The PDK used here is IHP SG13G2 with a modified .lib file: the timing, capacitance and power values were changed, while the .lef, .gds and wire RC files are unchanged. All results below are for the modified .lib, and differ from what the original PDK gives.

## src/rtl/csi_tx_packet_generator.sv

```systemverilog
// CSI-2 transmit packet builder: frames FS/FE short packets and video lines
// (header + ECC, payload, CRC-16 footer), then holds HS low for an LP gap.
module csi_tx_packet_generator #(
    parameter logic [1:0]  VC         = 2'b00,
    parameter logic [5:0]  FS_DT      = 6'h00,
    parameter logic [5:0]  FE_DT      = 6'h01,
    parameter logic [5:0]  VIDEO_DT   = 6'h2A,
    parameter logic [15:0] MAX_LEN    = 16'd8192,
    parameter logic [15:0] FRAME_MAX  = 16'd65535,
    parameter logic [7:0]  GAP_CYCLES = 8'd16
) (
    input  logic        clock,
    input  logic        reset,
    input  logic        enable,
    input  logic        cmd_valid,
    output logic        cmd_ready,
    input  logic [1:0]  cmd_type,
    input  logic [15:0] cmd_len,
    input  logic [31:0] pay_data,
    input  logic        pay_valid,
    output logic        pay_ready,
    output logic [31:0] tx_data,
    output logic [3:0]  tx_keep,
    output logic        tx_valid,
    input  logic        tx_ready,
    output logic        tx_frame,
    output logic        tx_hs,
    output logic [15:0] frame_num
);
    typedef enum logic [2:0] {IDLE, HDR, PAYLOAD, FOOTER, GAP} state_t;

    localparam logic [1:0] T_FS   = 2'd0;
    localparam logic [1:0] T_FE   = 2'd1;
    localparam logic [1:0] T_LINE = 2'd2;

    function automatic logic [5:0] ecc_of(input logic [23:0] d);
        logic [5:0] p;
        p[0] = d[0]^d[1]^d[2]^d[4]^d[5]^d[7]^d[10]^d[11]^d[13]^d[16]^d[20]^d[21]^d[22]^d[23];
        p[1] = d[0]^d[1]^d[3]^d[4]^d[6]^d[8]^d[10]^d[12]^d[14]^d[17]^d[20]^d[21]^d[22]^d[23];
        p[2] = d[0]^d[2]^d[3]^d[5]^d[6]^d[9]^d[11]^d[12]^d[15]^d[18]^d[20]^d[21]^d[22];
        p[3] = d[1]^d[2]^d[3]^d[7]^d[8]^d[9]^d[13]^d[14]^d[15]^d[19]^d[20]^d[21]^d[23];
        p[4] = d[4]^d[5]^d[6]^d[7]^d[8]^d[9]^d[16]^d[17]^d[18]^d[19]^d[20]^d[22]^d[23];
        p[5] = d[10]^d[11]^d[12]^d[13]^d[14]^d[15]^d[16]^d[17]^d[18]^d[19]^d[21]^d[22]^d[23];
        return p;
    endfunction

    // Reflected CRC-16 (0x8408); word bit i is the i-th bit on the wire.
    function automatic logic [15:0] crc_word(input logic [15:0] c_in, input logic [31:0] d);
        logic [15:0] c;
        c = c_in;
        for (int i = 0; i < 32; i++) begin
            if (c[0] ^ d[i]) c = (c >> 1) ^ 16'h8408;
            else             c = c >> 1;
        end
        return c;
    endfunction

    state_t      state_q, state_d;
    logic [1:0]  type_q, type_d;
    logic [15:0] len_q, len_d;
    logic [15:0] cnt_q, cnt_d;
    logic [7:0]  gap_q, gap_d;
    logic [15:0] crc_q, crc_d;
    logic [15:0] frame_num_q, frame_num_d;
    logic [31:0] tx_data_q, tx_data_d;
    logic [3:0]  tx_keep_q, tx_keep_d;
    logic        tx_valid_q, tx_valid_d;
    logic        tx_frame_q, tx_frame_d;
    logic        tx_hs_q, tx_hs_d;
    logic        cmd_ready_q, cmd_ready_d;

    logic        load;
    logic [15:0] fn_next;
    logic [15:0] len_masked;
    logic [15:0] cnt_next;
    logic [15:0] hdr_wc;
    logic [5:0]  hdr_dt;
    logic [23:0] hdr_bits;

    assign load       = !tx_valid_q || tx_ready;
    assign pay_ready  = (state_q == PAYLOAD) && load && enable;
    assign cmd_ready  = cmd_ready_q && enable;
    assign fn_next    = (frame_num_q == 16'd0 || frame_num_q == FRAME_MAX) ? 16'd1 : frame_num_q + 16'd1;
    assign len_masked = cmd_len & 16'hFFFC;
    assign cnt_next   = cnt_q + 16'd4;
    assign hdr_bits   = {hdr_wc, VC, hdr_dt};

    assign tx_data   = tx_data_q;
    assign tx_keep   = tx_keep_q;
    assign tx_valid  = tx_valid_q;
    assign tx_frame  = tx_frame_q;
    assign tx_hs     = tx_hs_q;
    assign frame_num = frame_num_q;

    always_comb begin
        hdr_wc = len_q;
        hdr_dt = VIDEO_DT;
        case (type_q)
            T_FS:    begin hdr_wc = fn_next;     hdr_dt = FS_DT; end
            T_FE:    begin hdr_wc = frame_num_q; hdr_dt = FE_DT; end
            default: begin hdr_wc = len_q;       hdr_dt = VIDEO_DT; end
        endcase
    end

    always_comb begin
        state_d     = state_q;
        type_d      = type_q;
        len_d       = len_q;
        cnt_d       = cnt_q;
        gap_d       = gap_q;
        crc_d       = crc_q;
        frame_num_d = frame_num_q;
        tx_data_d   = tx_data_q;
        tx_keep_d   = tx_keep_q;
        tx_valid_d  = tx_valid_q;
        tx_frame_d  = tx_frame_q;
        tx_hs_d     = tx_hs_q;

        if (tx_valid_q && tx_ready) tx_valid_d = 1'b0;

        case (state_q)
            IDLE: begin
                if (cmd_valid && cmd_ready && cmd_type != 2'd3) begin
                    type_d  = cmd_type;
                    len_d   = (len_masked > MAX_LEN) ? MAX_LEN : len_masked;
                    tx_hs_d = 1'b1;
                    state_d = HDR;
                end
            end
            HDR: begin
                if (load) begin
                    tx_data_d  = {2'b00, ecc_of(hdr_bits), hdr_bits};
                    tx_keep_d  = 4'hF;
                    tx_valid_d = 1'b1;
                    tx_frame_d = 1'b1;
                    crc_d      = 16'hFFFF;
                    cnt_d      = 16'd0;
                    if (type_q == T_FS) frame_num_d = fn_next;
                    if (type_q != T_LINE)   state_d = GAP;
                    else if (len_q == 16'd0) state_d = FOOTER;
                    else                     state_d = PAYLOAD;
                end
            end
            PAYLOAD: begin
                if (pay_valid && pay_ready) begin
                    tx_data_d  = pay_data;
                    tx_keep_d  = 4'hF;
                    tx_valid_d = 1'b1;
                    crc_d      = crc_word(crc_q, pay_data);
                    cnt_d      = cnt_next;
                    if (cnt_next >= len_q) state_d = FOOTER;
                end
            end
            FOOTER: begin
                if (load) begin
                    tx_data_d  = {16'h0000, crc_q};
                    tx_keep_d  = 4'b0011;
                    tx_valid_d = 1'b1;
                    state_d    = GAP;
                end
            end
            GAP: begin
                // Counting starts once the final word has left the output register.
                if (load) begin
                    tx_frame_d = 1'b0;
                    tx_hs_d    = 1'b0;
                    if (gap_q + 8'd1 >= GAP_CYCLES) begin
                        gap_d   = 8'd0;
                        state_d = IDLE;
                    end else begin
                        gap_d = gap_q + 8'd1;
                    end
                end
            end
            default: state_d = IDLE;
        endcase

        cmd_ready_d = (state_d == IDLE);
    end

    always_ff @(posedge clock) begin
        if (reset) begin
            state_q     <= IDLE;
            type_q      <= 2'd0;
            len_q       <= 16'd0;
            cnt_q       <= 16'd0;
            gap_q       <= 8'd0;
            crc_q       <= 16'hFFFF;
            frame_num_q <= 16'd0;
            tx_data_q   <= 32'd0;
            tx_keep_q   <= 4'd0;
            tx_valid_q  <= 1'b0;
            tx_frame_q  <= 1'b0;
            tx_hs_q     <= 1'b0;
            cmd_ready_q <= 1'b0;
        end else if (enable) begin
            state_q     <= state_d;
            type_q      <= type_d;
            len_q       <= len_d;
            cnt_q       <= cnt_d;
            gap_q       <= gap_d;
            crc_q       <= crc_d;
            frame_num_q <= frame_num_d;
            tx_data_q   <= tx_data_d;
            tx_keep_q   <= tx_keep_d;
            tx_valid_q  <= tx_valid_d;
            tx_frame_q  <= tx_frame_d;
            tx_hs_q     <= tx_hs_d;
            cmd_ready_q <= cmd_ready_d;
        end
    end
endmodule

```

## config.mk

```make
export PLATFORM = ihp-sg13g2
export DESIGN_NAME = csi_tx_packet_generator
export DESIGN_NICKNAME = d
export VERILOG_FILES = /design/src/rtl/csi_tx_packet_generator.sv
export SDC_FILE = /design/constraint.sdc
export NUM_CORES = 1
export LEC_CHECK = 0
export BUFFER_PORTS_ARGS = -buffer_cell sg13g2_buf_4
export CELL_PAD_IN_SITES_DETAIL_PLACEMENT = 0
export CELL_PAD_IN_SITES_GLOBAL_PLACEMENT = 1
export CORE_UTILIZATION = 49
export DETAILED_ROUTE_END_ITERATION = 10
export LIB_FILES = /design/modified/sg13g2_stdcell_typ_1p20V_25C.lib
export PLACE_DENSITY_LB_ADDON = 0.1
export SYNTH_ARGS = -nofsm -noshare
export SYNTH_HDL_FRONTEND = slang
export SYNTH_SLANG_ARGS = --single-unit
```

## constraint.sdc

```tcl
create_clock -name clock -period 8.25 [get_ports clock]
set_clock_uncertainty 0.2 [all_clocks]
set_input_delay 0 -clock clock [delete_from_list [all_inputs] [get_ports clock]]
set_output_delay 0 -clock clock [all_outputs]
set_load 0.03 [all_outputs]
```

## ihp-sg13g2_excerpts/config.mk

```make
# From ihp-sg13g2/config.mk (excerpt)
# A value set with ?= is a default, which the design's own settings replace.
export DONT_USE_CELLS += \
sg13g2_lgcp_1 \
sg13g2_sighold \
sg13g2_slgcp_1 \
sg13g2_dfrbp_2
export IO_PLACER_V ?= Metal2
export IO_PLACER_H ?= Metal3
export MIN_ROUTING_LAYER    ?= Metal2
export MAX_ROUTING_LAYER    ?= Metal5
```

## ihp-sg13g2_excerpts/tech.lef

```lef
# From ihp-sg13g2/lef/sg13g2_tech.lef (excerpt)
LAYER Metal1
  TYPE ROUTING ;
  DIRECTION HORIZONTAL ;
  PITCH 0.42 ;
  WIDTH 0.16 ;
END Metal1
LAYER Metal2
  TYPE ROUTING ;
  DIRECTION VERTICAL ;
  PITCH 0.48 ;
  WIDTH 0.20 ;
END Metal2
LAYER Metal3
  TYPE ROUTING ;
  DIRECTION HORIZONTAL ;
  PITCH 0.42 ;
  WIDTH 0.20 ;
END Metal3
LAYER Metal4
  TYPE ROUTING ;
  DIRECTION VERTICAL ;
  PITCH 0.48 ;
  WIDTH 0.20 ;
END Metal4
LAYER Metal5
  TYPE ROUTING ;
  DIRECTION HORIZONTAL ;
  PITCH 0.42 ;
  WIDTH 0.20 ;
END Metal5
# From ihp-sg13g2/lef/sg13g2_stdcell.lef (excerpt)
SITE CoreSite
  CLASS CORE ;
  SIZE 0.48 BY 3.78 ;
END CoreSite
```

## ihp-sg13g2_excerpts/setRC.tcl

```tcl
# From ihp-sg13g2/setRC.tcl (excerpt)
# kohm/um and pF/um, for estimates until the routed wires are extracted.
set_layer_rc -layer Metal2 -resistance 2.53519E-03 -capacitance 1.69121E-04
set_layer_rc -layer Metal3 -resistance 1.54329E-03 -capacitance 1.82832E-04
set_layer_rc -layer Metal4 -resistance 6.31424E-04 -capacitance 1.66454E-04
set_layer_rc -layer Metal5 -resistance 6.84051E-04 -capacitance 8.57431E-05
set_wire_rc -signal -resistance 2.07259E-03 -capacitance 1.73072E-04
set_wire_rc -clock -resistance 2.48603E-03 -capacitance 1.44812E-04
```

## ihp-sg13g2_excerpts/modified/cells.lib

```liberty
/* Modified .lib (not the original IHP SG13G2 values) */
/* An excerpt, not the whole library; the values are the modified ones that the flow read. Cells:
   for some kinds of gate, the type with the most instances after synthesis (run 1). It also covers
   part of the worst setup path after synthesis (run 1). Some of that path's arcs have their delay
   table, with only the index points near the path's slews and loads. Where several tables fit an
   arc's edges, the slowest sets its delay; tables that set no delay on this path are left out. The
   other tables are samples, cut to their first index points. Everything else is left out. */
/* /design/modified/sg13g2_stdcell_typ_1p20V_25C.lib (modified) */
library (sg13g2_stdcell_typ_1p20V_25C) {
  delay_model : table_lookup;
  capacitive_load_unit (1,pf);
  leakage_power_unit : "1pW";
  time_unit : "1ns";
  voltage_unit : "1V";
  input_threshold_pct_fall : 50;
  input_threshold_pct_rise : 50;
  nom_voltage : 1.2;
  output_threshold_pct_fall : 50;
  output_threshold_pct_rise : 50;
  slew_lower_threshold_pct_fall : 20;
  slew_lower_threshold_pct_rise : 20;
  slew_upper_threshold_pct_fall : 80;
  slew_upper_threshold_pct_rise : 80;
  power_lut_template (POWER_7x7ds1) {
    variable_1 : input_transition_time;
    variable_2 : total_output_net_capacitance;
  }
  lu_table_template (TIMING_DELAY_7x7ds1) {
    variable_1 : input_net_transition;
    variable_2 : total_output_net_capacitance;
  }
  power_lut_template (passive_POWER_7x1ds1) {
    variable_1 : input_transition_time;
  }
  cell (sg13g2_a21oi_1) {
    area : 9.072;
    cell_leakage_power : 69.831;
    pin (Y) {
      direction : "output";
      function : "!((A1*A2)+B1)";
    }
    pin (A1) {
      direction : "input";
      capacitance : 0.00328517;
      rise_capacitance : 0.00325465;
      fall_capacitance : 0.00331569;
    }
    pin (A2) {
      direction : "input";
      capacitance : 0.00332394;
      rise_capacitance : 0.00337444;
      fall_capacitance : 0.00327344;
    }
    pin (B1) {
      direction : "input";
      capacitance : 0.00313734;
      rise_capacitance : 0.00321419;
      fall_capacitance : 0.00306049;
    }
  }
  cell (sg13g2_a221oi_1) {
    area : 14.5152;
    pin (Y) {
      direction : "output";
      function : "!((A1*A2)+(B1*B2)+C1)";
      timing () {
        related_pin : "B1";
        timing_sense : negative_unate;
        timing_type : combinational;
        when : "(A1 * !A2 * B2 * !C1)";
        cell_fall (TIMING_DELAY_7x7ds1) {
          index_1 ("0.0186, 0.0966");
          index_2 ("0.001, 0.0234");
          values ( \
            "0.0639782, 0.19676", \
            "0.108129, 0.256014" \
          );
        }
      }
    }
    pin (A1) {
      direction : "input";
      capacitance : 0.00323354;
      rise_capacitance : 0.00320596;
      fall_capacitance : 0.00326112;
    }
    pin (A2) {
      direction : "input";
      capacitance : 0.00327269;
      rise_capacitance : 0.00332533;
      fall_capacitance : 0.00322007;
    }
    pin (B1) {
      direction : "input";
      capacitance : 0.00318774;
      rise_capacitance : 0.00317867;
      fall_capacitance : 0.00319681;
    }
    pin (B2) {
      direction : "input";
      capacitance : 0.00329244;
      rise_capacitance : 0.00336292;
      fall_capacitance : 0.00322197;
    }
    pin (C1) {
      direction : "input";
      capacitance : 0.00311293;
      rise_capacitance : 0.00319737;
      fall_capacitance : 0.00302849;
    }
  }
  cell (sg13g2_and2_1) {
    area : 9.072;
    cell_leakage_power : 114.216;
    pin (X) {
      direction : "output";
      function : "(A*B)";
      timing () {
        related_pin : "A";
        timing_sense : positive_unate;
        timing_type : combinational;
        cell_rise (TIMING_DELAY_7x7ds1) {
          index_1 ("0.0186, 0.0966, 0.174");
          index_2 ("0.001, 0.0234, 0.039");
          values ( \
            "0.0875127, 0.178308, 0.235996", \
            "0.130003, 0.222083, 0.279671", \
            "0.157887, 0.251057, 0.308943" \
          );
        }
      }
    }
    pin (A) {
      direction : "input";
      capacitance : 0.0019832;
      rise_capacitance : 0.00198461;
      fall_capacitance : 0.00198178;
    }
    pin (B) {
      direction : "input";
      capacitance : 0.00197817;
      rise_capacitance : 0.00201981;
      fall_capacitance : 0.00193654;
    }
  }
  cell (sg13g2_buf_1) {
    area : 7.2576;
    cell_leakage_power : 80.5314;
    pin (X) {
      direction : "output";
      function : "A";
    }
    pin (A) {
      direction : "input";
      capacitance : 0.00244446;
      rise_capacitance : 0.00247615;
      fall_capacitance : 0.00241277;
    }
  }
  cell (sg13g2_buf_2) {
    area : 9.072;
    pin (X) {
      direction : "output";
      function : "A";
      timing () {
        related_pin : "A";
        timing_sense : positive_unate;
        timing_type : combinational;
        cell_fall (TIMING_DELAY_7x7ds1) {
          index_1 ("0.0966, 0.174, 0.3294");
          index_2 ("0.001, 0.0468, 0.078");
          values ( \
            "0.173245, 0.285065, 0.347762", \
            "0.215704, 0.330914, 0.393884", \
            "0.275605, 0.399284, 0.46215" \
          );
        }
      }
    }
    pin (A) {
      direction : "input";
      capacitance : 0.0028288;
      rise_capacitance : 0.00287604;
      fall_capacitance : 0.00278156;
    }
  }
  cell (sg13g2_dfrbpq_1) {
    area : 48.9888;
    cell_leakage_power : 546.252;
    pin (Q) {
      direction : "output";
      function : "IQ";
      timing () {
        related_pin : "CLK";
        timing_sense : non_unate;
        timing_type : rising_edge;
        cell_rise (TIMING_DELAY_7x7ds1) {
          index_1 ("0.0186, 0.0966, 0.174");
          index_2 ("0.039, 0.0648");
          values ( \
            "0.325793, 0.414193", \
            "0.372855, 0.460815", \
            "0.404265, 0.492212" \
          );
        }
      }
    }
    pin (CLK) {
      direction : "input";
      capacitance : 0.00240962;
      rise_capacitance : 0.00258333;
      fall_capacitance : 0.00220696;
      internal_power () {
        rise_power (passive_POWER_7x1ds1) {
          index_1 ("0.0186, 0.0966");
          values ( \
            "0.0171225, 0.0165238" \
          );
        }
      }
    }
    pin (D) {
      direction : "input";
      capacitance : 0.00123507;
      rise_capacitance : 0.00122629;
      fall_capacitance : 0.00124386;
    }
    pin (RESET_B) {
      direction : "input";
      capacitance : 0.00442539;
      rise_capacitance : 0.00443403;
      fall_capacitance : 0.00441819;
    }
    ff (IQ,IQN) {
      clear : "RESET_B'";
      clocked_on : "CLK";
      next_state : "D";
    }
  }
  cell (sg13g2_inv_1) {
    area : 5.4432;
    cell_leakage_power : 67.4134;
    pin (Y) {
      direction : "output";
      function : "!(A)";
      timing () {
        related_pin : "A";
        timing_sense : negative_unate;
        timing_type : combinational;
        cell_rise (TIMING_DELAY_7x7ds1) {
          index_1 ("0.0186, 0.0966, 0.174");
          index_2 ("0.001, 0.0234");
          values ( \
            "0.0368108, 0.151965", \
            "0.0713018, 0.228008", \
            "0.0885321, 0.288244" \
          );
        }
      }
    }
    pin (A) {
      direction : "input";
      capacitance : 0.00249468;
      rise_capacitance : 0.0025397;
      fall_capacitance : 0.00244967;
    }
  }
  cell (sg13g2_mux2_1) {
    area : 18.144;
    cell_leakage_power : 226.632;
    pin (X) {
      direction : "output";
      function : "(!S*A0)+(S*A1)";
      timing () {
        related_pin : "A0";
        timing_sense : positive_unate;
        timing_type : combinational;
        cell_rise (TIMING_DELAY_7x7ds1) {
          index_1 ("0.0186, 0.0966");
          index_2 ("0.001, 0.0234, 0.039");
          values ( \
            "0.125198, 0.23711, 0.307454", \
            "0.181476, 0.293915, 0.364412" \
          );
        }
      }
    }
    pin (A0) {
      direction : "input";
      capacitance : 0.00269713;
      rise_capacitance : 0.00273832;
      fall_capacitance : 0.00265594;
    }
    pin (A1) {
      direction : "input";
      capacitance : 0.00279807;
      rise_capacitance : 0.00283909;
      fall_capacitance : 0.00275705;
    }
    pin (S) {
      direction : "input";
      capacitance : 0.0048988;
      rise_capacitance : 0.00494369;
      fall_capacitance : 0.00485391;
    }
  }
  cell (sg13g2_nand2_1) {
    area : 7.2576;
    cell_leakage_power : 59.3093;
    pin (Y) {
      direction : "output";
      function : "!(A*B)";
    }
    pin (A) {
      direction : "input";
      capacitance : 0.00285707;
      rise_capacitance : 0.00289836;
      fall_capacitance : 0.00281578;
    }
    pin (B) {
      direction : "input";
      capacitance : 0.00294834;
      rise_capacitance : 0.00306507;
      fall_capacitance : 0.0028316;
    }
  }
  cell (sg13g2_nand4_1) {
    area : 10.8864;
    pin (Y) {
      direction : "output";
      function : "!(A*B*C*D)";
      timing () {
        related_pin : "C";
        timing_sense : negative_unate;
        timing_type : combinational;
        cell_fall (TIMING_DELAY_7x7ds1) {
          index_1 ("0.0186, 0.0966");
          index_2 ("0.001, 0.0234");
          values ( \
            "0.10849, 0.352246", \
            "0.143631, 0.39333" \
          );
        }
      }
    }
    pin (A) {
      direction : "input";
      capacitance : 0.00284232;
      rise_capacitance : 0.00287345;
      fall_capacitance : 0.00281118;
    }
    pin (B) {
      direction : "input";
      capacitance : 0.00298024;
      rise_capacitance : 0.00307591;
      fall_capacitance : 0.00288455;
    }
    pin (C) {
      direction : "input";
      capacitance : 0.00299878;
      rise_capacitance : 0.00310704;
      fall_capacitance : 0.00289052;
    }
    pin (D) {
      direction : "input";
      capacitance : 0.00296935;
      rise_capacitance : 0.00309006;
      fall_capacitance : 0.00284865;
    }
  }
  cell (sg13g2_nor2_1) {
    area : 7.2576;
    cell_leakage_power : 89.5574;
    pin (Y) {
      direction : "output";
      function : "!(A+B)";
      internal_power () {
        related_pin : "B";
        rise_power (POWER_7x7ds1) {
          index_1 ("0.0186, 0.0966");
          index_2 ("0.001, 0.0234, 0.039");
          values ( \
            "0.00337084, 0.00400132, 0.0040051", \
            "0.00324495, 0.00361909, 0.00367269" \
          );
        }
      }
    }
    pin (A) {
      direction : "input";
      capacitance : 0.00331434;
      rise_capacitance : 0.00328328;
      fall_capacitance : 0.00334541;
    }
    pin (B) {
      direction : "input";
      capacitance : 0.00318178;
      rise_capacitance : 0.00326212;
      fall_capacitance : 0.00310142;
    }
  }
  cell (sg13g2_nor3_1) {
    area : 9.072;
    pin (Y) {
      direction : "output";
      function : "!(A+B+C)";
      timing () {
        related_pin : "B";
        timing_sense : negative_unate;
        timing_type : combinational;
        cell_rise (TIMING_DELAY_7x7ds1) {
          index_1 ("0.0186, 0.0966, 0.174");
          index_2 ("0.001, 0.0234, 0.039");
          values ( \
            "0.10842, 0.410651, 0.618532", \
            "0.146654, 0.454319, 0.66276", \
            "0.170883, 0.494202, 0.702766" \
          );
        }
      }
    }
    pin (A) {
      direction : "input";
      capacitance : 0.00328197;
      rise_capacitance : 0.00323744;
      fall_capacitance : 0.00332648;
    }
    pin (B) {
      direction : "input";
      capacitance : 0.00329426;
      rise_capacitance : 0.00328379;
      fall_capacitance : 0.00330475;
    }
    pin (C) {
      direction : "input";
      capacitance : 0.00315965;
      rise_capacitance : 0.00324404;
      fall_capacitance : 0.00307526;
    }
  }
  cell (sg13g2_o21ai_1) {
    area : 9.072;
    cell_leakage_power : 124.107;
    pin (Y) {
      direction : "output";
      function : "!((A1+A2)*B1)";
      timing () {
        related_pin : "A1";
        timing_sense : negative_unate;
        timing_type : combinational;
        cell_rise (TIMING_DELAY_7x7ds1) {
          index_1 ("0.0186, 0.0966, 0.174");
          index_2 ("0.001, 0.0234, 0.039");
          values ( \
            "0.0935781, 0.313078, 0.463378", \
            "0.133488, 0.358445, 0.509141", \
            "0.159438, 0.397271, 0.548519" \
          );
        }
      }
    }
    pin (A1) {
      direction : "input";
      capacitance : 0.0034727;
      rise_capacitance : 0.00356811;
      fall_capacitance : 0.00337729;
    }
    pin (A2) {
      direction : "input";
      capacitance : 0.00344082;
      rise_capacitance : 0.00363337;
      fall_capacitance : 0.00324827;
    }
    pin (B1) {
      direction : "input";
      capacitance : 0.00330592;
      rise_capacitance : 0.00339861;
      fall_capacitance : 0.00321323;
    }
  }
  cell (sg13g2_or2_1) {
    area : 9.072;
    cell_leakage_power : 65.4901;
    pin (X) {
      direction : "output";
      function : "(A+B)";
    }
    pin (A) {
      direction : "input";
      capacitance : 0.00241938;
      rise_capacitance : 0.00241011;
      fall_capacitance : 0.00242863;
    }
    pin (B) {
      direction : "input";
      capacitance : 0.00225118;
      rise_capacitance : 0.00230198;
      fall_capacitance : 0.00220036;
    }
  }
  cell (sg13g2_or3_1) {
    area : 12.7008;
    pin (X) {
      direction : "output";
      function : "(A+B+C)";
      timing () {
        related_pin : "C";
        timing_sense : positive_unate;
        timing_type : combinational;
        cell_fall (TIMING_DELAY_7x7ds1) {
          index_1 ("0.0186, 0.0966");
          index_2 ("0.001, 0.0234, 0.039");
          values ( \
            "0.19712, 0.32788, 0.395094", \
            "0.247284, 0.379183, 0.445867" \
          );
        }
      }
    }
    pin (A) {
      direction : "input";
      capacitance : 0.00254235;
      rise_capacitance : 0.00255271;
      fall_capacitance : 0.00253199;
    }
    pin (B) {
      direction : "input";
      capacitance : 0.00247708;
      rise_capacitance : 0.00251309;
      fall_capacitance : 0.00244106;
    }
    pin (C) {
      direction : "input";
      capacitance : 0.00235502;
      rise_capacitance : 0.0024494;
      fall_capacitance : 0.00226064;
    }
  }
  cell (sg13g2_tiehi) {
    area : 7.2576;
    cell_leakage_power : 45.2916;
    pin (L_HI) {
      direction : "output";
      function : "1";
    }
  }
  cell (sg13g2_xnor2_1) {
    area : 14.5152;
    cell_leakage_power : 157.761;
    pin (Y) {
      direction : "output";
      function : "!(A^B)";
      internal_power () {
        related_pin : "B";
        rise_power (POWER_7x7ds1) {
          index_1 ("0.0186, 0.0966, 0.174");
          index_2 ("0.001, 0.0234, 0.039");
          values ( \
            "0.0127275, 0.0126746, 0.0123858", \
            "0.012188, 0.0124402, 0.0123789", \
            "0.0121969, 0.0124625, 0.0123745" \
          );
        }
      }
    }
    pin (A) {
      direction : "input";
      capacitance : 0.00421634;
      rise_capacitance : 0.00424124;
      fall_capacitance : 0.00419145;
    }
    pin (B) {
      direction : "input";
      capacitance : 0.00381623;
      rise_capacitance : 0.00383221;
      fall_capacitance : 0.00380026;
    }
  }
  cell (sg13g2_xor2_1) {
    area : 14.5152;
    pin (X) {
      direction : "output";
      function : "(A^B)";
      timing () {
        related_pin : "A";
        timing_sense : positive_unate;
        timing_type : combinational;
        when : "!B";
        cell_rise (TIMING_DELAY_7x7ds1) {
          index_1 ("0.0186, 0.0966, 0.174");
          index_2 ("0.001, 0.0234, 0.039");
          values ( \
            "0.091231, 0.261163, 0.376036", \
            "0.138052, 0.307123, 0.42228", \
            "0.169687, 0.337956, 0.452887" \
          );
        }
      }
    }
    pin (A) {
      direction : "input";
      capacitance : 0.00430895;
      rise_capacitance : 0.00436024;
      fall_capacitance : 0.00425766;
    }
    pin (B) {
      direction : "input";
      capacitance : 0.00385171;
      rise_capacitance : 0.00391258;
      fall_capacitance : 0.00379084;
    }
  }
}
```

The following results are with the modified .lib, not the original.
# The excerpt's cells in the synthesized netlist (run 1)
# cell count total_area_um2
set synth_cells_by_type {}
lappend synth_cells_by_type {nor2_1 137 994.3}
lappend synth_cells_by_type {xnor2_1 127 1843.4}
lappend synth_cells_by_type {dfrbpq_1 105 5143.8}
lappend synth_cells_by_type {nand2_1 84 609.6}
lappend synth_cells_by_type {a21oi_1 72 653.2}
lappend synth_cells_by_type {o21ai_1 60 544.3}
lappend synth_cells_by_type {buf_1 58 420.9}
lappend synth_cells_by_type {xor2_1 34 493.5}
lappend synth_cells_by_type {nor3_1 28 254.0}
lappend synth_cells_by_type {inv_1 20 108.9}
lappend synth_cells_by_type {a221oi_1 18 261.3}
lappend synth_cells_by_type {and2_1 16 145.2}
lappend synth_cells_by_type {or2_1 14 127.0}
lappend synth_cells_by_type {nand4_1 13 141.5}
lappend synth_cells_by_type {buf_2 10 90.7}
lappend synth_cells_by_type {mux2_1 8 145.2}
lappend synth_cells_by_type {or3_1 7 88.9}
lappend synth_cells_by_type {tiehi 1 7.3}
lappend synth_cells_by_type {{types not in the excerpt (13)} 120 1329.1}
lappend synth_cells_by_type {{all cells} 932 13402.1}

# Cell delays on the worst setup path before layout (run 1)
# OpenSTA, ideal clock, no wires.
dict set report synth_launch {
  kind {reg2reg}
  launch_clock_arrival_ns 0.0000
}
# cell pins edge_in_out input_transition_ns fanout output_load_pF cell_delay_ns out_arrival_ns
set synth_path_arcs {}
lappend synth_path_arcs {dfrbpq_1 {CLK to Q} {rise to rise} 0.0000 2 0.0394 0.3160 0.3160}
lappend synth_path_arcs {buf_8 {A to X} {rise to rise} 0.2057 6 0.0199 0.2374 0.5533}
lappend synth_path_arcs {nand4_1 {C to Y} {rise to fall} 0.0576 1 0.0028 0.1457 0.6990}
lappend synth_path_arcs {buf_2 {A to X} {fall to fall} 0.1334 6 0.0190 0.2379 0.9369}
lappend synth_path_arcs {or3_1 {A to X} {fall to fall} 0.0803 1 0.0038 0.2867 1.2236}
lappend synth_path_arcs {buf_4 {A to X} {fall to fall} 0.0687 9 0.0266 0.1859 1.4095}
lappend synth_path_arcs {or3_1 {C to X} {fall to fall} 0.0650 2 0.0061 0.2569 1.6664}
lappend synth_path_arcs {a21oi_1 {A2 to Y} {fall to rise} 0.0837 2 0.0071 0.1616 1.8280}
lappend synth_path_arcs {xor2_1 {A to X} {rise to rise} 0.1548 2 0.0085 0.2181 2.0461}
lappend synth_path_arcs {xnor2_1 {A to Y} {rise to rise} 0.1362 1 0.0038 0.1569 2.2030}
lappend synth_path_arcs {xnor2_1 {B to Y} {rise to rise} 0.0982 2 0.0081 0.1554 2.3584}
lappend synth_path_arcs {xnor2_1 {B to Y} {rise to rise} 0.1348 1 0.0032 0.1493 2.5077}
lappend synth_path_arcs {a221oi_1 {B1 to Y} {rise to fall} 0.0961 1 0.0033 0.1231 2.6307}
lappend synth_path_arcs {nor3_1 {B to Y} {fall to rise} 0.1652 1 0.0012 0.1714 2.8021}
dict set report synth_path_end {
  arrival_ns 2.8021
  required_time_ns 7.8711
  setup_slack_ns 5.0690
}

The following results are with the modified .lib, not the original.
==> results of run 1 <==
power by group through the flow:
stage	logic (W)	registers [W]	clock network (W)
global route	0.00171	0.00114	0.000699
CTS	0.00158	0.00114	0.000680
finish	0.00159	0.00114	0.000668
floorplan	0.00121	0.00116	0
detailed placement	0.00153	0.00116	0
global placement	0.00152	0.00116	0
worst min-delay path: stages:
cell	delay [ns]
buf_4	0.12
nor2b_1	0.11
nor2_1	0.19
a22oi_1	0.19
nand4_1	0.11
a21oi_1	0.11
synth_stat cells, types with 17 or more instances:
| library cell | instances | area share [%] |
|---|---|---|
| nand3_1 | 31 | 2.1 |
| nor2_1 | 137 | 7.4 |
| a21oi_1 | 72 | 4.9 |
| buf_1 | 58 | 3.1 |
| nor3_1 | 28 | 1.9 |
| a221oi_1 | 18 | 1.9 |
| xor2_1 | 34 | 3.7 |
| a22oi_1 | 23 | 1.9 |
| nand2b_1 | 17 | 1.2 |
| o21ai_1 | 60 | 4.1 |
| inv_1 | 20 | 0.81 |
| dfrbpq_1 | 105 | 38 |
| nand2_1 | 84 | 4.5 |
| xnor2_1 | 127 | 14 |
placed cells by master (no fill, tap or decap), drive strengths merged:
cell,netlist,layout
buf,75,191
nor2,137,137
xnor2,127,127
dfrbpq,105,105
tiehi,1,105
nand2,84,84
a21oi,72,72
dlygate4sd3,0,66
o21ai,60,60
xor2,34,34
nand3,31,31
nor3,28,28
inv,20,27
a22oi,23,23
a221oi,18,18
nand2b,17,17
and2,16,16
or2,14,14
nand4,13,13
nor2b,13,13
nor4,12,12
mux2,8,8
or3,7,7
and3,5,5
nand3b,4,4
and4,3,3
or4,3,3
a21o,2,2
sequential cells by signal, indices dropped and copies added (netlist names):
register,count
state_q,3
crc_q,16
tx_data,32
gap_q,4
frame_num,16
cmd_ready_q,1
type_q,2
len_q,12
cnt_q,14
tx_hs,1
tx_frame,1
tx_keep,2
tx_valid,1
area by class of cell:
class / count / area share, %
Multi-Input combinational cell: 731 / 43.0
Timing Repair Buffer: 240 / 18.0
Clock inverter: 7 / 0.219
Sequential cell: 105 / 29.5
Inverter: 20 / 0.625
Tie cell: 105 / 4.37
Clock buffer: 17 / 4.30
metrics by stage:
step                hold slack, ns  instance area (µm²)
detailed placement          0.0873                15600
global route                0.0714                17400
CTS                        0.00927                17400
global placement            0.0792                15600
floorplan                  -0.0506                14200
finish                      0.0709                17400
metal layers:
layer,routed length [µm],vias up,part of all wire [%]
Metal1,-,3692,-
Metal2,16700,3122,54
Metal3,13300,111,43
Metal4,1030,3,3.3
Metal5,24,-,0.077
repair_timing:
| action | in CTS | in global routing |
|---|---|---|
| hold endpoints to repair | 75 | 0 |
| setup buffers | 0 | 0 |
| hold buffers | 66 | 0 |
cell families (layout without fill, tap and decap cells):
family                    after synthesis  after routing
AOI/OAI and AO/OA                     175            175
muxes                                   8              8
buffers and inverters                  95            284
DFF                                   105            105
xor gates and xnor gates              161            161
other                                   1            105
and+or+nand+nor                       387            387
final timing paths:
path	start	end	slack [ns]	cells past startpoint
worst min register to register	tx_data[2]	tx_data[2]	0.21	2
worst min-delay path	tx_ready	cmd_ready_q	0.07	6
worst max-delay path	state_q[2]	tx_data[23]	4.11	13
worst max register to register	state_q[2]	tx_data[23]	4.11	13
==> results.cfg, run 1 <==
[grt]
top_usage_layer = Metal2
use_metal4_pct = 0.244
antenna_found_initial = 0
grt-ovfl-total = 0
grt_pass1_vias = 7144
grtUsagemetal3_pct = 16.4
grt_max_degree = 17
grt_use_total_pct = 10.6
use_metal2_pct = 26.9
grt_pass1_wl_mm = 48.4

[cells_and_area]
nets = 1276
final_util_pct = 64.9
multi_input_area_um2 = 7480
area_growth_pct = 30.0
n_antenna_cell = 0
fillCellCount = 1390
final_cell_count_no_fill = 1225
seq_area_um2 = 5140
drive_gt1_share_pct = 10.5

[logic_synthesis]
yosys_warnings = 1
synth_seq_cells = 105
syn_area_per_cell_um2 = 14.4
ys_seq_area_share_pct = 38.4
synth_comb_area_leader = simple AND/OR/NAND/NOR gates
netlist-cell-type-count = 31
synth-simple-area-share_pct = 24.4
muxShareOfSynthArea_pct = 1.08
synthesis.area_um2 = 13400
synth_compound_area_share_pct = 12.9
netlist_instances = 932
synthXorXnorAreaFrac_pct = 17.4
yosys_most_used_dff = dfrbpq_1

[cts]
insertion_delay_ns = 0.61
root_buffer = buf_8
cts_tree = done
numCtsBuffers = 17
clk_pin_slew_worst_paths_ns = 0.07
htreeDepth = 4
cts_max_path_buffers = 2
cts_num_sinks = 105
ctsResizeCount = 0

[critical_path]
critPathMaxFanout = 7
slowest_stage = o21ai_1
crit_buf_inv = 6
critPathTopFamily = buffers and inverters
crit_required_ns = 8.51
crit_path_max_incr_delay_ns = 0.54
path_cells = inv_1, nand2_1, nor3_1, and2_1, o21ai_1, buf_1, buf_1, buf_1, buf_1, buf_1, nor2_1, a21oi_1, nor2_1
crit_type = register to register
cpMostUsedCell = buf_1
end_kind = register
critPathArrivalTime_ns = 4.40
start_kind = register

[floorplan]
die_w_um = 200
die_height_um = 200
die-area_um2 = 40200
rows = 43
ios = 113
start_util_pct = 49.9
nWellTaps = 0
coreArea_um2 = 26800

[routing]
drc_errors = 0
drtIter0Drc = 392
vias = 6928
post_drt_wl_per_cell_um = 25.3
first_pass_iters = 4
routed_wl_mm = 31.1
drtAntennaViolNets = 0
viasPerCell = 5.66

[sta]
finalHoldViolations = 0
finalMaxSlewViolations = 0
fmax_mhz = 241
setup_ws_ns = 4.11
max_slew_margin_pct = 60.9
period_minus_slack_ns = 4.14
final-setup-viol-count = 0
tightest_slew_ns = 0.980
fin_crit_sh_pct = 50.2
drv_fanout = 1
grt_setup_unrepaired = no
finalSetupTns_ns = 0

[placed_design]
hpwlAfterDp_mm = 24.0
numPortBuffers = 110
post-place-cells = 1135
place_congestion = 0.536
pre_cts_ws_ns = 4.12

[pwr]
combinationalPowerShare_pct = 46.7
internal_power_w = 0.00245
p_sw_share_pct = 27.8
p_total_w = 0.00339
powerDensity_nw_per_um2 = 195
clkPwrFrac_pct = 19.7
vdd_ir_drop_max_mv = 2.54
switchingPower_w = 0.000944
pwr-share-seq_pct = 33.6
p_leak_nw = 560

[min_path]
hold_path_class = input port to register

[run_status]
violations = fanout limit
outcome = finished with violations

[run]
drv_cap = 0
(Power assumes the default switching activity.)
==> inputs of run 2 (changes only) <==
--- a/config.mk
+++ b/config.mk
@@ -8,7 +8,7 @@
 export BUFFER_PORTS_ARGS = -buffer_cell sg13g2_buf_4
 export CELL_PAD_IN_SITES_DETAIL_PLACEMENT = 0
 export CELL_PAD_IN_SITES_GLOBAL_PLACEMENT = 1
-export CORE_UTILIZATION = 49
+export CORE_UTILIZATION = 41
 export DETAILED_ROUTE_END_ITERATION = 10
 export LIB_FILES = /design/modified/sg13g2_stdcell_typ_1p20V_25C.lib
 export PLACE_DENSITY_LB_ADDON = 0.1
==> constraint.sdc (replaced) <==
create_clock -name clock -period 3.7 [get_ports clock]
set_clock_uncertainty 0.2 [all_clocks]
set_input_delay 0 -clock clock [delete_from_list [all_inputs] [get_ports clock]]
set_output_delay 0 -clock clock [all_outputs]
set_load 0.03 [all_outputs]
The following results are with the modified .lib, not the original.
==> run 2 against run 1 <==
The run still ends with fanout limit unresolved. Core utilization is 10 points lower. Worst setup slack worse by 3.9 ns. Critical path depth is 5 lower. Register-to-register slack worse by 3.9 ns. Cell count is 1.3% higher. Largest cell class unchanged.
==> results.cfg, run 2 (same netlist as run 1, synthesis figures left out) <==
[critical_path]
critPathTopFamily = simple AND/OR/NAND/NOR gates
crit_type = register to register
critPathMaxFanout = 8
crit_path_max_incr_delay_ns = 0.81
start_kind = register
crit_required_ns = 3.95
cpMostUsedCell = nor2_1
path_cells = buf_1, nor2_1, and4_1, nand2_1, nor4_2, a22oi_1, dlygate4sd3_1, nor2_1
slowest_stage = dlygate4sd3_1
end_kind = register
critPathArrivalTime_ns = 3.70
crit_buf_inv = 2

[grt]
antenna_found_initial = 0
grt_pass1_vias = 7194
grt_pass1_wl_mm = 48.8
grt_max_degree = 17
grt-ovfl-total = 0
grt_use_total_pct = 9.26

[floorplan]
nWellTaps = 0
coreArea_um2 = 32100
die-area_um2 = 46600
rows = 47
die_height_um = 216
die_w_um = 216
start_util_pct = 41.8
ios = 113

[cts]
root_buffer = buf_8
postCtsSetupBuffers = 0
cts_max_path_buffers = 2
htreeDepth = 4
insertion_delay_ns = 0.61
cts_tree = done
numCtsBuffers = 17
clk_pin_slew_worst_paths_ns = 0.07
cts_num_sinks = 105

[cells_and_area]
final_cell_mix = nor2_1 (137), xnor2_1 (127), buf_4 (112)
area_growth_pct = 31.0
fillCellCount = 1856
nets = 1292
stdcell_area_um2 = 17600
final_common_cell = nor2_1
n_antenna_cell = 0
drive_gt1_share_pct = 10.9
largest_reg_flops = 32

[pwr]
p_leak_nw = 799
vdd_ir_drop_max_mv = 15.3
powerDensity_nw_per_um2 = 416
p_total_w = 0.00730

[routing]
dr_wl_metal3_mm = 14.2
drtAntennaViolNets = 0
drtIter0Drc = 309
wl_metal2_mm = 17.1
viasPerCell = 5.52
wl_metal4_um = 747
routed_wl_mm = 32.0
vias = 6852
first_pass_iters = 4
post_drt_wl_per_cell_um = 25.8
drc_errors = 0

[min_path]
hold_path_class = input port to register

[run_status]
outcome = finished with violations
violations = fanout limit

[sta]
fin_crit_sh_pct = 93.1
max_slew_margin_pct = 72.5
finalHoldViolations = 0
grt_setup_unrepaired = no
finalSetupTns_ns = 0
finalMaxSlewViolations = 0
final-setup-viol-count = 0
drv_fanout = 1
period_minus_slack_ns = 3.44
tightest_slew_ns = 0.691
fmax_mhz = 290

[placed_design]
hpwlAfterDp_mm = 25.7
numPortBuffers = 110
place_congestion = 0.528
dpl_cell_area_um2 = 15700

[run]
drv_cap = 0
## run 2: cell count changes in the layout (fill, tap and decap cells not counted), sizes merged
cell  delta
buf     +16
## run 2: worst reg2reg max path: cells and delay by family (launching register included)
family                 cells  stage delay (ns)
AO/OA/AOI/OAI              1             0.21
AND/OR/NAND/NOR            5             1.51
flip-flops                 1             0.27
buffers and inverters      2             1.10
## run 2: final cells by class
class,count,area (µm²),share of cell area (%)
multi-input combinational,731,7480,42.6
sequential,105,5140,29.3
timing repair buffer,256,3280,18.7
tie,105,762,4.34
clock buffer,17,749,4.27
inverter,20,109,0.620
clock inverter,7,38.1,0.217
## run 2: metrics by stage
step / hold WS, ns / cells / setup WS [ns] / utilization [%]
after floorplan: -0.0506 / 1036 / 0.519 / -
after global placement: 0.107 / 1151 / 0.483 / 48.9
after detailed placement: 0.108 / 1151 / 0.394 / 48.9
after CTS: 0.0592 / 1241 / 0.228 / 54.8
after global routing: 0.0961 / 1241 / 0.00182 / 54.8
final: 0.0543 / 1241 / 0.257 / 54.8
## run 2: where the power goes
part	internal, W	switching, W
Combinational	0.00172	0.00156
Sequential	0.00249	0.0000388
Clock	0.00116	0.000341
## run 2: worst paths after layout
check,from,to,slack [ns],cells past startpoint
worst max-delay path,state_q[0],len_q[11],0.26,8
worst min-delay path,pay_data[15],tx_data[15],0.05,7
worst max register to register,state_q[0],len_q[11],0.26,8
worst min register to register,tx_data[31],tx_data[31],0.20,2
## run 2: layer usage
metal,GRT usage (%),part of all wire [%]
Metal4,0.00949,2.3
Metal3,14.7,44
Metal5,0,0
Metal2,23.2,53
## run 2: repair_timing
item,4_1_cts,5_1_grt
setup endpoints to repair,0,3
hold endpoints to repair,78,0
resized for setup,0,1
hold buffers,66,0
==> inputs of run 3 (changes only) <==
--- a/config.mk
+++ b/config.mk
@@ -5,13 +5,15 @@
 export SDC_FILE = /design/constraint.sdc
 export NUM_CORES = 1
 export LEC_CHECK = 0
+export ABC_AREA = 1
 export BUFFER_PORTS_ARGS = -buffer_cell sg13g2_buf_4
 export CELL_PAD_IN_SITES_DETAIL_PLACEMENT = 0
 export CELL_PAD_IN_SITES_GLOBAL_PLACEMENT = 1
 export CORE_UTILIZATION = 41
 export DETAILED_ROUTE_END_ITERATION = 10
 export LIB_FILES = /design/modified/sg13g2_stdcell_typ_1p20V_25C.lib
-export PLACE_DENSITY_LB_ADDON = 0.1
+export PLACE_DENSITY = 0.87
+export SLEW_MARGIN = 15
 export SYNTH_ARGS = -nofsm -noshare
 export SYNTH_HDL_FRONTEND = slang
 export SYNTH_SLANG_ARGS = --single-unit
The following results are with the modified .lib, not the original.
==> run 3 against run 2 <==
The flow still finishes with violations (fanout limit). Global-route usage is 0.086 points lower. Via count down 0.90%. Non-clock buffer count is the same. Clock-buffer cell count did not move. Sequential power fell by 2%. Register-to-register slack hardly changed. Hold slack better by 0.087 ns. Synthesized area shrank 6.4%. Wire length down 4.5%. Cell area down 3.0%. Clock power hardly changed. Cell count shrank 1.0%. Critical path type unchanged.
==> results.cfg, run 3 <==
[placed_design]
dpl_cell_area_um2 = 15100
place_congestion = 0.561
post-place-cells = 1127
hpwlAfterDp_mm = 23.9
pre_cts_ws_ns = 0.190
numPortBuffers = 110

[grt]
grt_use_total_pct = 9.17
grt_pass1_vias = 6918
grt-ovfl-total = 0
antenna_found_initial = 0
grt_pass1_wl_mm = 46.5
grt_max_degree = 17

[routing]
drtAntennaViolNets = 0
first_pass_iters = 5
wl_metal2_mm = 16.4
viasPerCell = 5.53
routed_wl_mm = 30.6
wl_metal4_um = 522
drtIter0Drc = 428
drc_errors = 0
vias = 6790
post_drt_wl_per_cell_um = 24.9
dr_wl_metal3_mm = 13.6

[cells_and_area]
nets = 1279
final_common_cell = nand2_1
final_cell_mix = nand2_1 (144), a21oi_1 (127), buf_4 (111)
stdcell_area_um2 = 17000
largest_reg_flops = 32
n_antenna_cell = 0
final_cell_count_no_fill = 1228
area_growth_pct = 35.8
drive_gt1_share_pct = 12.8

[sta]
fmax_mhz = 289
max_slew_margin_pct = 82.3
drv_fanout = 1
finalHoldViolations = 0
finalMaxSlewViolations = 0
tightest_slew_ns = 0.443
finalSetupTns_ns = 0
setup_ws_ns = 0.242
final-setup-viol-count = 0
fin_crit_sh_pct = 93.5
period_minus_slack_ns = 3.46

[cts]
cts_num_sinks = 105
insertion_delay_ns = 0.61
cts_tree = done
htreeDepth = 4
root_buffer = buf_8
numCtsBuffers = 17
clk_pin_slew_worst_paths_ns = 0.07
cts_max_path_buffers = 2

[critical_path]
crit_type = register to register
critPathMaxFanout = 4
r2r_start = crc_q[1]
path_cells = xnor2_1, xor2_1, xnor2_1, xnor2_1, xnor2_1, xnor2_1, xor2_1, xnor2_1, buf_1, a21oi_1, nand2b_1
r2r-end = crc_q[13]
crit_path_max_incr_delay_ns = 0.35
end_kind = register
critPathArrivalTime_ns = 3.73
cp-endpoint = crc_q[13]
cpMostUsedCell = xnor2_1
crit_start = crc_q[1]
crit_required_ns = 3.97
r2r_cells = 11
start_kind = register
slowest_stage = xor2_1
reg2reg_slack_ns = 0.24

[logic_synthesis]
yosys_most_used_dff = dfrbpq_1
synth_top_area_share_pct = 41.0
ys_seq_area_share_pct = 41.0
synthesis.area_um2 = 12500
yosys_warnings = 1
yosys-top-cells-area = dfrbpq_1 (41%), xnor2_1 (12%), a21oi_1 (9.2%), nand2_1 (8.5%), o21ai_1 (6.4%)
yosysMostFrequentCell = nand2_1
netlist-cell-type-count = 31
synth_seq_cells = 105
synth_common_cells = nand2_1 (147), a21oi_1 (127), dfrbpq_1 (105)
netlist_instances = 886
yosysTopAreaCell = dfrbpq_1
syn_area_per_cell_um2 = 14.2

[pwr]
p_leak_nw = 714
vdd_ir_drop_max_mv = 8.23
powerDensity_nw_per_um2 = 358
p_total_w = 0.00610

[floorplan]
start_util_pct = 42.3
die_height_um = 210
coreArea_um2 = 29600
die-area_um2 = 44100
ios = 113
rows = 45
die_w_um = 210
nWellTaps = 0

[run_status]
outcome = finished with violations
violations = fanout limit

[min_path]
hold_path_class = input port to register

[run]
drv_cap = 0
[run 3: power breakdown]
group / total [W] / internal (W) / switching (W)
registers: 0.00246 / 0.00243 / 0.0000313
logic: 0.00215 / 0.00121 / 0.000945
clock network: 0.00149 / 0.00115 / 0.000339
total: 0.00610 / 0.00479 / 0.00132
[run 3: what timing repair did]
| item | CTS | global route |
|---|---|---|
| endpoints found under the setup margin | 0 | 21 |
| endpoints found under the hold margin | 73 | 0 |
| setup buffers | 0 | 14 |
| hold buffers | 63 | 0 |
| gates resized for setup | 0 | 8 |
[run 3: stage by stage]
stage | utilization (%) | hold WS [ns]
finish | 57.5 | 0.141
global route | 57.5 | 0.127
CTS | 57.0 | 0.118
detailed placement | 50.9 | 0.0825
global placement | 50.9 | 0.0735
floorplan | - | -0.0440
[run 3: critical path: cells and delay by family, from the launching register on]
kind / cells / cell delay (ns)
AO/OA/AOI/OAI: 1 / 0.10
flip-flops: 1 / 0.27
AND/OR/NAND/NOR: 1 / 0.13
XOR/XNOR: 8 / 2.38
buffers and inverters: 1 / 0.24
[run 3: metal layers]
metal   vias to the layer above  share of wire (%)  track usage [%]
Metal3                       96                 45             14.3
Metal5                        -              0.023                0
Metal1                     3572                  -                -
Metal2                     3120                 54             23.3
Metal4                        2                1.7           0.0898
[run 3: how the worst min path moves through the flow]
stage	from	end	cells past startpoint
3_5_place_dp	reset	tx_keep[2]	2
5_1_grt	reset	tx_keep[2]	3
6_report	reset	tx_keep[2]	3
2_1_floorplan	cmd_len[2]	len_q[2]	2
4_1_cts	reset	tx_keep[2]	3
3_3_place_gp	reset	tx_keep[2]	2
[run 3: kinds of logic (layout without fill, tap and decap cells)]
| logic type | count (synthesis) | count (layout) | share of synthesized area (%) |
|---|---|---|---|
| compound gates | 237 | 237 | 17.7 |
| xor+xnor | 153 | 153 | 17.7 |
| buf+inv | 119 | 357 | 6.39 |
| flops | 105 | 105 | 41.0 |
| other cells | 1 | 105 | 0.0578 |
| simple gates | 271 | 271 | 17.1 |
[run 3: cell type report]
class	count	area, µm²
multi-input cells	661	6630
tie cells	105	762
repair buffers	256	3260
clock inverters	7	38.1
flip-flops and latches	105	5140
fillers	1646	12600
clock buffers	17	749
inverters	77	452
